## src/rtl/exc_entry_pkg.sv

```systemverilog
// exc_entry_pkg: shared definitions for the CP0 exception-entry unit.
//   - ExcT_* exception-report codes from the memory-stage detector
//   - architectural Cause.ExcCode values
//   - CP0 register addresses ({rd[4:0], sel[2:0]})
//   - Status/Cause bit-field positions and MTC0 write masks
package exc_entry_pkg;

   // Exception report codes produced by the detector.
   typedef enum logic [4:0] {
      ExcTNoExc = 5'd0,
      ExcTIntr  = 5'd1,
      ExcTAdE   = 5'd2,
      ExcTTlbr  = 5'd3,
      ExcTTlbi  = 5'd4,
      ExcTTlbm  = 5'd5,
      ExcTIbe   = 5'd6,
      ExcTDbe   = 5'd7,
      ExcTCpU   = 5'd8,
      ExcTRi    = 5'd9,
      ExcTOv    = 5'd10,
      ExcTTrap  = 5'd11,
      ExcTSysC  = 5'd12,
      ExcTBp    = 5'd13,
      ExcTEret  = 5'd14
   } exc_type_e;

   // Cause.ExcCode values.
   localparam logic [4:0] ExcCodeInt  = 5'd0;
   localparam logic [4:0] ExcCodeMod  = 5'd1;
   localparam logic [4:0] ExcCodeTlbl = 5'd2;
   localparam logic [4:0] ExcCodeTlbs = 5'd3;
   localparam logic [4:0] ExcCodeAdel = 5'd4;
   localparam logic [4:0] ExcCodeAdes = 5'd5;
   localparam logic [4:0] ExcCodeIbe  = 5'd6;
   localparam logic [4:0] ExcCodeDbe  = 5'd7;
   localparam logic [4:0] ExcCodeSys  = 5'd8;
   localparam logic [4:0] ExcCodeBp   = 5'd9;
   localparam logic [4:0] ExcCodeRi   = 5'd10;
   localparam logic [4:0] ExcCodeCpU  = 5'd11;
   localparam logic [4:0] ExcCodeOv   = 5'd12;
   localparam logic [4:0] ExcCodeTr   = 5'd13;

   // CP0 register addresses, {rd, sel}.
   localparam logic [7:0] Cp0AddrBadVAddr = {5'd8,  3'd0};
   localparam logic [7:0] Cp0AddrCount    = {5'd9,  3'd0};
   localparam logic [7:0] Cp0AddrCompare  = {5'd11, 3'd0};
   localparam logic [7:0] Cp0AddrStatus   = {5'd12, 3'd0};
   localparam logic [7:0] Cp0AddrCause    = {5'd13, 3'd0};
   localparam logic [7:0] Cp0AddrEpc      = {5'd14, 3'd0};

   // Status bit positions.
   localparam int unsigned StatusIe    = 0;
   localparam int unsigned StatusExl   = 1;
   localparam int unsigned StatusErl   = 2;
   localparam int unsigned StatusImLo  = 8;
   localparam int unsigned StatusImHi  = 15;
   localparam int unsigned StatusBev   = 22;

   // Cause bit positions.
   localparam int unsigned CauseExcLo  = 2;
   localparam int unsigned CauseExcHi  = 6;
   localparam int unsigned CauseIpLo   = 8;
   localparam int unsigned CauseIpHi   = 15;
   localparam int unsigned CauseTi     = 30;
   localparam int unsigned CauseBd     = 31;

   localparam logic [31:0] StatusWrMask  = 32'h0040_FF07;
   localparam logic [31:0] StatusRstVal  = 32'h0040_0000;

   // Map a detector report to its architectural ExcCode.
   function automatic logic [4:0] exc_code_of(input logic [4:0] exc_type, input logic save);
      logic [4:0] code;
      code = ExcCodeInt;
      case (exc_type)
         ExcTIntr:          code = ExcCodeInt;
         ExcTTlbm:          code = ExcCodeMod;
         ExcTTlbr, ExcTTlbi: code = save ? ExcCodeTlbs : ExcCodeTlbl;
         ExcTAdE:           code = save ? ExcCodeAdes : ExcCodeAdel;
         ExcTIbe:           code = ExcCodeIbe;
         ExcTDbe:           code = ExcCodeDbe;
         ExcTSysC:          code = ExcCodeSys;
         ExcTBp:            code = ExcCodeBp;
         ExcTRi:            code = ExcCodeRi;
         ExcTCpU:           code = ExcCodeCpU;
         ExcTOv:            code = ExcCodeOv;
         ExcTTrap:          code = ExcCodeTr;
         default:           code = ExcCodeInt;
      endcase
      return code;
   endfunction

endpackage

```

## src/rtl/exc_entry_timer.sv

```systemverilog
// cp0_timer: CP0 Count/Compare timer.
//   clk_i, rst_i         clock, async active-high reset
//   count_we_i           MTC0 to Count (wdata_i), restarts the half-rate toggle
//   compare_we_i         MTC0 to Compare (wdata_i), clears timer_int
//   count_o, compare_o   current register values
//   timer_int_o          registered timer interrupt
//   timer_int_next_o     next-state of timer_int (lets Cause.IP7 track TI with equal latency)
module cp0_timer (
   input  logic        clk_i,
   input  logic        rst_i,
   input  logic        count_we_i,
   input  logic        compare_we_i,
   input  logic [31:0] wdata_i,
   output logic [31:0] count_o,
   output logic [31:0] compare_o,
   output logic        timer_int_o,
   output logic        timer_int_next_o
);

   logic        toggle_q, toggle_d;
   logic [31:0] count_q, count_d;
   logic [31:0] compare_q, compare_d;
   logic        timer_int_q, timer_int_d;

   always_comb begin
      toggle_d    = ~toggle_q;
      count_d     = toggle_q ? count_q + 32'd1 : count_q;
      compare_d   = compare_q;
      timer_int_d = timer_int_q;

      if (count_we_i) begin
         count_d  = wdata_i;
         toggle_d = 1'b0;
      end

      // A Compare write acknowledges the interrupt even if a match happens this cycle.
      if (compare_we_i) begin
         compare_d   = wdata_i;
         timer_int_d = 1'b0;
      end else if (count_q == compare_q) begin
         timer_int_d = 1'b1;
      end
   end

   always_ff @(posedge clk_i or posedge rst_i) begin
      if (rst_i) begin
         toggle_q    <= 1'b0;
         count_q     <= 32'd0;
         compare_q   <= 32'd0;
         timer_int_q <= 1'b0;
      end else begin
         toggle_q    <= toggle_d;
         count_q     <= count_d;
         compare_q   <= compare_d;
         timer_int_q <= timer_int_d;
      end
   end

   assign count_o          = count_q;
   assign compare_o        = compare_q;
   assign timer_int_o      = timer_int_q;
   assign timer_int_next_o = timer_int_d;

endmodule

```

## src/rtl/exc_entry.sv

```systemverilog
// exc_entry: CP0 exception-entry and return unit.
//   clk_i, rst_i                    clock, async active-high reset
//   exc_flag_i, exc_type_i          exception/ERET report from the memory stage
//   exc_baddr_i, exc_save_i         faulting address, store-side fault
//   pc_i, in_dslot_i                memory-stage PC, delay-slot flag
//   ext_int_i                       level-sensitive hardware interrupts
//   cp0_we_i, cp0_addr_i, cp0_wdata_i   MTC0 port
//   cp0_rdata_o                     MFC0 data (combinational)
//   cp0_status_o, cp0_cause_o, cp0_epc_o  register values for the detector
//   flush_o, flush_pc_o             pipeline squash and redirect target
module exc_entry
   import exc_entry_pkg::*;
#(
   parameter logic [31:0] VEC_BASE     = 32'h8000_0000,
   parameter logic [31:0] VEC_BASE_BEV = 32'hBFC0_0200
) (
   input  logic        clk_i,
   input  logic        rst_i,
   input  logic        exc_flag_i,
   input  logic [4:0]  exc_type_i,
   input  logic [31:0] exc_baddr_i,
   input  logic        exc_save_i,
   input  logic [31:0] pc_i,
   input  logic        in_dslot_i,
   input  logic [5:0]  ext_int_i,
   input  logic        cp0_we_i,
   input  logic [7:0]  cp0_addr_i,
   input  logic [31:0] cp0_wdata_i,
   output logic [31:0] cp0_rdata_o,
   output logic [31:0] cp0_status_o,
   output logic [31:0] cp0_cause_o,
   output logic [31:0] cp0_epc_o,
   output logic        flush_o,
   output logic [31:0] flush_pc_o
);

   logic [31:0] status_q, status_d;
   logic [31:0] epc_q, epc_d;
   logic [31:0] badvaddr_q, badvaddr_d;
   logic        bd_q, bd_d;
   logic [4:0]  exc_code_q, exc_code_d;
   logic [5:0]  ip_hw_q, ip_hw_d;      // Cause.IP[7:2]
   logic [1:0]  ip_sw_q, ip_sw_d;      // Cause.IP[1:0]

   logic        is_eret, is_entry, wr_en, has_baddr;
   logic [31:0] cause;
   logic [31:0] count, compare;
   logic        timer_int, timer_int_next;
   logic [31:0] vec_base, vec_off;

   assign is_eret  = exc_flag_i && (exc_type_i == ExcTEret);
   assign is_entry = exc_flag_i && (exc_type_i != ExcTEret) && (exc_type_i != ExcTNoExc);
   // Any reported exception/ERET squashes the MTC0 sitting in the same stage.
   assign wr_en    = cp0_we_i && !exc_flag_i;
   assign has_baddr = (exc_type_i == ExcTAdE) || (exc_type_i == ExcTTlbr) ||
                      (exc_type_i == ExcTTlbi) || (exc_type_i == ExcTTlbm);

   cp0_timer u_timer (
      .clk_i            (clk_i),
      .rst_i            (rst_i),
      .count_we_i       (wr_en && (cp0_addr_i == Cp0AddrCount)),
      .compare_we_i     (wr_en && (cp0_addr_i == Cp0AddrCompare)),
      .wdata_i          (cp0_wdata_i),
      .count_o          (count),
      .compare_o        (compare),
      .timer_int_o      (timer_int),
      .timer_int_next_o (timer_int_next)
   );

   always_comb begin
      status_d   = status_q;
      epc_d      = epc_q;
      badvaddr_d = badvaddr_q;
      bd_d       = bd_q;
      exc_code_d = exc_code_q;
      ip_sw_d    = ip_sw_q;
      ip_hw_d    = {ext_int_i[5] | timer_int_next, ext_int_i[4:0]};

      if (wr_en) begin
         unique case (cp0_addr_i)
            Cp0AddrStatus: status_d = cp0_wdata_i & StatusWrMask;
            Cp0AddrCause:  ip_sw_d  = cp0_wdata_i[9:8];
            Cp0AddrEpc:    epc_d    = cp0_wdata_i;
            default:       ;
         endcase
      end

      if (is_entry) begin
         // Nested exceptions keep the original return point.
         if (!status_q[StatusExl]) begin
            epc_d = in_dslot_i ? pc_i - 32'd4 : pc_i;
            bd_d  = in_dslot_i;
         end
         status_d[StatusExl] = 1'b1;
         exc_code_d = exc_code_of(exc_type_i, exc_save_i);
         if (has_baddr) badvaddr_d = exc_baddr_i;
      end else if (is_eret) begin
         status_d[StatusExl] = 1'b0;
      end
   end

   always_ff @(posedge clk_i or posedge rst_i) begin
      if (rst_i) begin
         status_q   <= StatusRstVal;
         epc_q      <= 32'd0;
         badvaddr_q <= 32'd0;
         bd_q       <= 1'b0;
         exc_code_q <= 5'd0;
         ip_hw_q    <= 6'd0;
         ip_sw_q    <= 2'd0;
      end else begin
         status_q   <= status_d;
         epc_q      <= epc_d;
         badvaddr_q <= badvaddr_d;
         bd_q       <= bd_d;
         exc_code_q <= exc_code_d;
         ip_hw_q    <= ip_hw_d;
         ip_sw_q    <= ip_sw_d;
      end
   end

   assign cause = {bd_q, timer_int, 14'd0, ip_hw_q, ip_sw_q, 1'b0, exc_code_q, 2'd0};

   always_comb begin
      cp0_rdata_o = 32'd0;
      unique case (cp0_addr_i)
         Cp0AddrBadVAddr: cp0_rdata_o = badvaddr_q;
         Cp0AddrCount:    cp0_rdata_o = count;
         Cp0AddrCompare:  cp0_rdata_o = compare;
         Cp0AddrStatus:   cp0_rdata_o = status_q;
         Cp0AddrCause:    cp0_rdata_o = cause;
         Cp0AddrEpc:      cp0_rdata_o = epc_q;
         default:         cp0_rdata_o = 32'd0;
      endcase
   end

   // TLB refill gets its own vector only when not already in exception level.
   assign vec_base = status_q[StatusBev] ? VEC_BASE_BEV : VEC_BASE;
   assign vec_off  = ((exc_type_i == ExcTTlbr) && !status_q[StatusExl]) ? 32'h0 : 32'h180;

   assign flush_o      = exc_flag_i;
   assign flush_pc_o   = is_eret ? epc_q : vec_base + vec_off;
   assign cp0_status_o = status_q;
   assign cp0_cause_o  = cause;
   assign cp0_epc_o    = epc_q;

endmodule

```

## config.mk

```make
export PLATFORM = ihp-sg13g2
export DESIGN_NAME = exc_entry
export DESIGN_NICKNAME = d
export VERILOG_FILES = /design/src/rtl/exc_entry_pkg.sv /design/src/rtl/exc_entry_timer.sv /design/src/rtl/exc_entry.sv
export SDC_FILE = /design/constraint.sdc
export NUM_CORES = 1
export LEC_CHECK = 0
export ABC_AREA = 0
export BUFFER_PORTS_ARGS = -buffer_cell sg13g2_buf_2
export CAP_MARGIN = 15
export CORE_ASPECT_RATIO = 1.1
export CORE_MARGIN = 20
export CORE_UTILIZATION = 25
export DETAILED_ROUTE_END_ITERATION = 10
export PLACE_DENSITY_LB_ADDON = 0.25
export SETUP_SLACK_MARGIN = 0.2
export SLEW_MARGIN = 25
export SYNTH_ARGS = -nofsm -noshare
export SYNTH_HDL_FRONTEND = slang
export SYNTH_SLANG_ARGS = --single-unit
```

## constraint.sdc

```tcl
create_clock -name clk_i -period 3.1 [get_ports clk_i]
set_input_delay 0.465 -clock clk_i [delete_from_list [all_inputs] [get_ports clk_i]]
set_output_delay 0.465 -clock clk_i [all_outputs]
set_load 0.01 [all_outputs]
```

Word-level counts from Yosys, hierarchy flattened

Cells that the tools add are included.
W data, S select, Z words.

Register bits after elaboration: 156
Bits in latches: 0
Bits in writable memories: 0
ROM bits: 0
Input port bits: 121
Word-level logic and storage cells: 82
Memories: 0

$add $sub $neg: 3
$mul: 0
Div/mod/pow operators: 0
Magnitude comparators: 0
Equality and inequality tests: 21
Shift operators: 0
Muxes and demuxes: 21
Bitwise operators: 3
Reductions and logical operators: 22

Operators with widths:

| kind                    | count |
|---|---|
| $mux W32                | 8 |
| $pmux W32 S6            | 1 |
| $eq A8 B7 Y1 const B    | 6 |
| $pmux W4 S11            | 1 |
| $eq A5 B4 Y1 const B    | 7 |
| $add A32 B1 Y32 const B | 1 |
| $add A32 B9 Y32         | 1 |
| $eq A32 B32 Y1          | 1 |
| $sub A32 B3 Y32 const B | 1 |
| $mux W30                | 1 |
| $eq A5 B3 Y1 const B    | 4 |
| $eq A5 B2 Y1 const B    | 2 |
| $reduce_and A2 Y1       | 5 |
| $mux W9                 | 1 |
| $logic_and A1 B1 Y1     | 7 |
| $mux W1                 | 7 |
| $reduce_bool A3 Y1      | 2 |
| $ne A5 B4 Y1 const B    | 1 |
| $reduce_bool A5 Y1      | 1 |
| $mux W2                 | 2 |
| $logic_or A1 B1 Y1      | 3 |
| $logic_not A1 Y1        | 2 |
| $not A1 Y1              | 2 |
| $reduce_bool A2 Y1      | 1 |
| 2 further kinds         | 2 |

Depth between registers and ports, before layout

Gate-level depths: netlist of run 1.

Word-level depth: 5
Gate-level depth with buffers: 8
Gate-level depth less buffers: 5

Hierarchy

From an unflattened synthesis of run 1, not the netlist that was laid out.

Cell total of the unflattened synthesis: 982
Area total of the unflattened synthesis: 16624.9 um2

Modules (own cells, without submodules):

| module    | times used | cells each | area each (um2) | sequential area each (um2) |
|---|---|---|---|---|
| exc_entry | 1          | 676        | 10557.6         | 4360.0 |
| cp0_timer | 1          | 306        | 6067.3          | 3233.3 |

Worst setup path after synthesis of run 1

OpenSTA, ideal clock, no wires.

Path kind: input -> output
Start: in cp0_addr_i[0]
End: out cp0_rdata_o[10]
Arrival time: 1233 ps
Data required time: 2635 ps
Setup slack: 1402 ps
Stages on the path: 6
Cell sequence: or3_1 -> buf_4 -> nor3_1 -> buf_1 -> a22oi_1 -> nand3_1

Longest elaborated chain between the ends: 2

Ends and longest elaborated chain:

| item            | line             | text |
|---|---|---|
| start, declared | exc_entry.sv:27  | `input logic [7:0] cp0_addr_i,` |
| $eq A8 B7 Y1    | exc_entry.sv:126 | `unique case (cp0_addr_i)` |
| $pmux W32 S6 *  | exc_entry.sv:126 |  |
| end, declared   | exc_entry.sv:29  | `output logic [31:0] cp0_rdata_o,` |

Every way passes the cells marked *; elsewhere a longest branch is shown, timed or not.

Worst setup path after layout of run 1

Start: in cp0_addr_i[0]
End: out cp0_rdata_o[26]

The elaborated chain is that of the path after synthesis.

==> results of run 1 <==
[stage by stage]
step                      std cells  cell area (um^2)  worst slack (ps)
final                          1281             20100             681.3
after detailed placement       1227             18560             669.2
after global placement         1227             18560             709.8
after global routing           1281             20100             570.5
after CTS                      1281             20100             672.6
after floorplan                1003             16700              1081
[synthesized netlist by cell type, types with 5 or more instances]
| master | number |
|---|---|
| dfrbpq_1 | 155 |
| nand2b_1 | 9 |
| a22oi_1 | 76 |
| nor3_1 | 22 |
| o21ai_1 | 30 |
| nand3_1 | 27 |
| nor4_1 | 24 |
| buf_8 | 7 |
| mux2_1 | 109 |
| and2_1 | 21 |
| inv_1 | 39 |
| xnor2_1 | 79 |
| xor2_1 | 10 |
| nor2_1 | 54 |
| nor2b_1 | 6 |
| or2_1 | 6 |
| buf_4 | 5 |
| a21o_1 | 8 |
| or3_1 | 6 |
| nand2_1 | 70 |
| a21oi_1 | 53 |
| buf_2 | 18 |
| or4_1 | 5 |
| buf_1 | 93 |
| nand4_1 | 20 |
[registers in the layout, indices dropped and copies added (netlist names)]
register,count
u_timer.compare_o,32
u_timer.timer_int_o,1
u_timer.count_o,32
cp0_epc_o,32
cp0_status_o,12
u_timer.toggle_q,1
badvaddr_q,32
bd_q,1
ip_sw_q,2
exc_code_q,4
ip_hw_q,6
[metal layers]
metal	vias to the layer above	routed length, um	global-route usage (%)
Metal5	-	0	0
Metal4	0	1404	0.01982
Metal3	175	24590	13.04
Metal2	3821	26710	18.79
Metal1	4038	-	-
[cell type report]
cell class	instances	area (um^2)
Clock buffer	49	1504
Clock inverter	5	27.22
Fill cell	4349	44420
Inverter	39	214.1
Multi-Input combinational cell	647	7495
Sequential cell	155	7593
Tie cell	38	275.8
Timing Repair Buffer	348	2987
[where the power goes]
part,switching [W],internal [W],total [W]
sequential,0.000208,0.00306,0.00327
clock,0.000712,0.00153,0.00225
combinational,0.000307,0.000307,0.000613
total,0.00123,0.00490,0.00613
[placed cells by master, fill, tap and decap left out, drive strengths merged]
| master | netlist | routed |
|---|---|---|
| buf | 124 | 397 |
| dfrbpq | 155 | 155 |
| mux2 | 109 | 109 |
| xnor2 | 79 | 79 |
| a22oi | 76 | 76 |
| nand2 | 70 | 70 |
| nor2 | 54 | 54 |
| a21oi | 53 | 53 |
| inv | 39 | 44 |
| tielo | 1 | 38 |
| o21ai | 30 | 30 |
| nand3 | 27 | 27 |
| nor4 | 26 | 26 |
| nor3 | 25 | 25 |
| and2 | 21 | 21 |
| nand4 | 20 | 20 |
| xor2 | 10 | 10 |
| nand2b | 10 | 10 |
| a21o | 8 | 8 |
| or3 | 6 | 6 |
| or2 | 6 | 6 |
| nor2b | 6 | 6 |
| or4 | 5 | 5 |
| nand3b | 2 | 2 |
| and4 | 2 | 2 |
| a221oi | 2 | 2 |
[worst max-delay path by stage]
stage                             start                   endpoint  slack (ps)  depth (start not counted)
after global placement    cp0_addr_i[0]            cp0_rdata_o[15]         710                          7
after floorplan                   rst_i  badvaddr_q[0]$_DFFE_PP0P_        1080                          1
after global routing      cp0_addr_i[0]            cp0_rdata_o[29]         570                          8
final                     cp0_addr_i[0]            cp0_rdata_o[26]         680                          8
after CTS                 cp0_addr_i[0]            cp0_rdata_o[29]         670                          8
after detailed placement  cp0_addr_i[0]            cp0_rdata_o[29]         670                          8
[cell families after synthesis]
| family | Yosys count |
|---|---|
| buffers and inverters | 163 |
| DFF | 155 |
| muxes | 109 |
| xor gates and xnor gates | 89 |
| AOI/OAI and AO/OA | 169 |
| other | 1 |
| and+or+nand+nor | 280 |
==> impl_metrics.ini, run 1 <==
[run_status]
status = finished with violations
violations = fanout limit

[worst_setup_path]
crit_path_top_delay_cell = nor4_2
reg2reg_setup_slack_ps = 1220
crit_type = primary input to output pin
r2r_start = u_timer.count_o[1]$_DFFE_PP0P_
path_max_fanout = 8
ff2ff_path_depth = 7
worstPathRequired_ps = 2630
arrival_ps = 1950
critPathMaxStageDelay_ps = 370
cp_top_family = buffers and inverters
reg2reg_to = u_timer.count_o[29]$_DFFE_PP0P_
crit_chain = buf_2 > or3_1 > nor4_2 > buf_1 > buf_1 > a22oi_1 > nand2_1 > buf_2
start_kind = primary input
end_kind = output pin
critPathBufInv = 4

[routing]
drtPass1Iterations = 4
drc = 0
wl_per_cell_um = 41.14
wirelength_um = 52700
viasPerCell = 6.272
drt_iter0_markers = 543
drtAntennaViolNets = 0
vias = 8034

[synth]
ys_seq_elements = 155
yosysSeqAreaShare_pct = 46.23
synth_compound_area_share_pct = 10.40
ys_warn_count = 1
syn_area_per_cell_um2 = 17.01
synthTopCellsByArea = dfrbpq_1 46%, mux2_1 12%, xnor2_1 7.0%
ys_types = 33
synth_area_um2 = 16430
muxShareOfSynthArea_pct = 12.04
synth_top_flop_cell = dfrbpq_1
synth_comb_area_leader = simple AND/OR/NAND/NOR gates
synthSimpleGateAreaFrac_pct = 15.31
synth_top_cell_by_area = dfrbpq_1
synth_xor_area_share_pct = 7.864
syn_inst = 966
synth_top_cell_area_share_pct = 46.23

[grt]
gr-usage-all-layers_pct = 7.814
grt_max_degree = 17
grt_overflow = 0
antenna_found_initial = 0
grt_pass1_wl_um = 73810
grt_pass1_vias = 8619

[sta]
setup_viol = 0
fin_crit_ps = 2419
tns_ps = 0
drv_fanout = 1
slew_viol_final = 0
fin_crit_sh_pct = 78.02
fmax_mhz = 413.4
worstMarginPinSlew_ps = 597.1
slew-limit-headroom_pct = 76.19
worst_hold_slack_ps = 175.0
finalHoldViolCount = 0
skew_ps = 8.412
rsz0062_at_grt = no

[cts]
holdBufCountCts = 0
clk_pin_slew_ps = 30
root_buffer = buf_8
cts_sinks = 155
cts_made_buffers = 49
post_cts_resized = 0
postCtsSetupBuffers = 0
htreeDepth = 5
clk_path_buf_depth = 3
clkLatencyLatePin_ps = 380
cts_tree = done

[power_and_ir_drop]
ir_drop_mv = 5.312
p_leak_nw = 2873
power_w = 0.006129
powerDensity_nw_per_um2 = 305.0

[placement]
place_congestion = 0.5836
io_buffer_count = 243
dp_hpwl_um = 44360

[layout]
antenna_cells = 0
final_nets = 1399
post-route-util_pct = 31.15
drive_above_1_share_pct = 23.58
syn2layout_area_growth_pct = 22.32

[flow_run]
drv_cap = 0

[die]
taps = 0
die_h_um = 308.9
start_util_pct = 25.46
fp.dieW_um = 284.4
die_area_um2 = 87850
fp.coreArea_um2 = 64520
io_pins = 282
num_rows = 70

[hold_path]
hold_path_class = primary input to flip-flop
min_to = ip_hw_q[4]$_DFF_PP0_
holdPathStages = 1
min_from = ext_int_i[4]
Power figures use the tool's default switching activity.
==> run 2, diff against run 1 <==
- clock period: 3.1 -> 2.47 ns (I/O delays scaled with it)
==> impl_metrics.ini, run 2 (synthesis results as in run 1) <==
[routing]
wirelength_um = 52680
wl_metal4_um = 1199
vias = 8099
routed-wl-metal3_um = 24550
drtPass1Iterations = 5
drt_iter0_markers = 476
drtAntennaViolNets = 0
viasPerCell = 6.240
drc = 0
wl_per_cell_um = 40.58
routedLengthmetal2_um = 26920

[placement]
dp_hpwl_um = 44510
dp_slack_ps = 491.4
io_buffer_count = 243
place_congestion = 0.5788
dp.cells = 1244

[die]
fp.dieW_um = 284.4
io_pins = 282
die_h_um = 308.9
taps = 0
start_util_pct = 25.46
num_rows = 70
die_area_um2 = 87850
fp.coreArea_um2 = 64520

[layout]
n_fill_cell = 4315
final_cells = 1298
syn2layout_area_growth_pct = 23.60
layout_commonest_cell = buf_2
regArea_um2 = 7593
drive_above_1_share_pct = 24.04
final_nets = 1416
multi_input_area_um2 = 7495
antenna_cells = 0
final_cell_mix = 249 x buf_2, 155 x dfrbpq_1, 109 x mux2_1, 109 x buf_1, 79 x xnor2_1
post-route-util_pct = 31.47

[cts]
cts_sinks = 155
clk_path_buf_depth = 3
clkLatencyLatePin_ps = 380
postCtsSetupBuffers = 0
root_buffer = buf_8
clk_pin_slew_ps = 30
cts_made_buffers = 49
holdBufCountCts = 0
htreeDepth = 5
cts_tree = done
post_cts_resized = 0

[power_and_ir_drop]
powerDensity_nw_per_um2 = 379.1
p_leak_nw = 2867
pwr-share-clk_pct = 36.5
p_switching_w = 0.001542
ir_drop_mv = 4.616
swShare_pct = 20.03
power_w = 0.007698
pwr-share-seq_pct = 53.4
combPwrFrac_pct = 10.1
p_int_w = 0.006153

[worst_setup_path]
arrival_ps = 1590
ff2ff_path_depth = 6
reg2reg_to = u_timer.count_o[20]$_DFFE_PP0P_
crit_type = primary input to output pin
r2r_start = u_timer.count_o[1]$_DFFE_PP0P_
worstPathRequired_ps = 2100
reg2reg_setup_slack_ps = 730
end_kind = output pin
start_kind = primary input
path_max_fanout = 8

[grt]
grt_max_degree = 17
grt_overflow = 0
use_metal3_pct = 13.02
top_usage_layer = Metal2
gr-usage-all-layers_pct = 7.845
use_metal4_pct = 0.04955
use_metal2_pct = 18.93
grt_pass1_vias = 8537
antenna_found_initial = 0
grt_pass1_wl_um = 73280

[sta]
rsz0062_at_grt = no
fin_crit_sh_pct = 79.38
fin_crit_ps = 1961
tns_ps = 0
setup_slack_ps = 509.2
setup_viol = 0
drv_fanout = 1
slew_viol_final = 0
skew_ps = 7.631
worstMarginPinSlew_ps = 408.0
finalHoldViolCount = 0
slew-limit-headroom_pct = 83.73
fmax_mhz = 510.0

[hold_path]
hold_path_class = primary input to flip-flop
min_from = ext_int_i[3]
holdPathStages = 1
min_to = ip_hw_q[3]$_DFF_PP0_

[run_status]
status = finished with violations
violations = fanout limit

[flow_run]
drv_cap = 0
run 2: changes by cell type in the layout (fill, tap and decap cells not counted):
cell,delta
buf_1,+7
buf_8,+4
buf_4,+2
buf_2,+4
run 2: power groups by stage:
stage          combinational [W]  sequential (W)  clock (W)
6_report                0.000778         0.00411    0.00281
4_1_cts                 0.000782         0.00412    0.00283
3_5_place_dp            0.000775         0.00414          0
3_3_place_gp            0.000775         0.00414          0
5_1_grt                 0.000853         0.00415    0.00295
2_1_floorplan           0.000516         0.00401          0
run 2: worst max-delay path: stages:
cell	delay, ps
buf_2	70
nand3b_1	210
nor3_2	360
buf_1	240
a22oi_1	160
nand2_1	80
buf_2	90
run 2: final cells by class:
type | count | area share [%]
flip-flops and latches | 155 | 37.39
inverters | 39 | 1.054
multi-input cells | 647 | 36.91
repair buffers | 365 | 15.74
clock inverters | 5 | 0.1340
tie cells | 38 | 1.358
clock buffers | 49 | 7.407
run 2: through the flow:
step	hold slack (ps)	area, um^2
3_3_place_gp	277.5	18780
4_1_cts	53.27	20310
3_5_place_dp	283.4	18780
2_1_floorplan	262.5	16700
5_1_grt	41.10	20310
6_report	80.04	20310
run 2: worst max path at each step:
| stage | startpoint | end | slack, ps | cells past startpoint |
|---|---|---|---|---|
| floorplan | rst_i | badvaddr_q[0]$_DFFE_PP0P_ | 550 | 1 |
| global placement | cp0_addr_i[7] | u_timer.compare_o[20]$_DFFE_PP0P_ | 530 | 7 |
| detailed placement | cp0_addr_i[7] | u_timer.compare_o[18]$_DFFE_PP0P_ | 490 | 7 |
| CTS | cp0_addr_i[5] | cp0_rdata_o[18] | 510 | 8 |
| global route | cp0_addr_i[0] | cp0_rdata_o[28] | 390 | 8 |
| finish | cp0_addr_i[7] | cp0_rdata_o[28] | 510 | 7 |
run 2: routing by layer:
metal | share of wire [%] | vias up
Metal1 | - | 4065
Metal2 | 51 | 3851
Metal3 | 47 | 181
Metal4 | 2.3 | 2
Metal5 | 0.019 | -
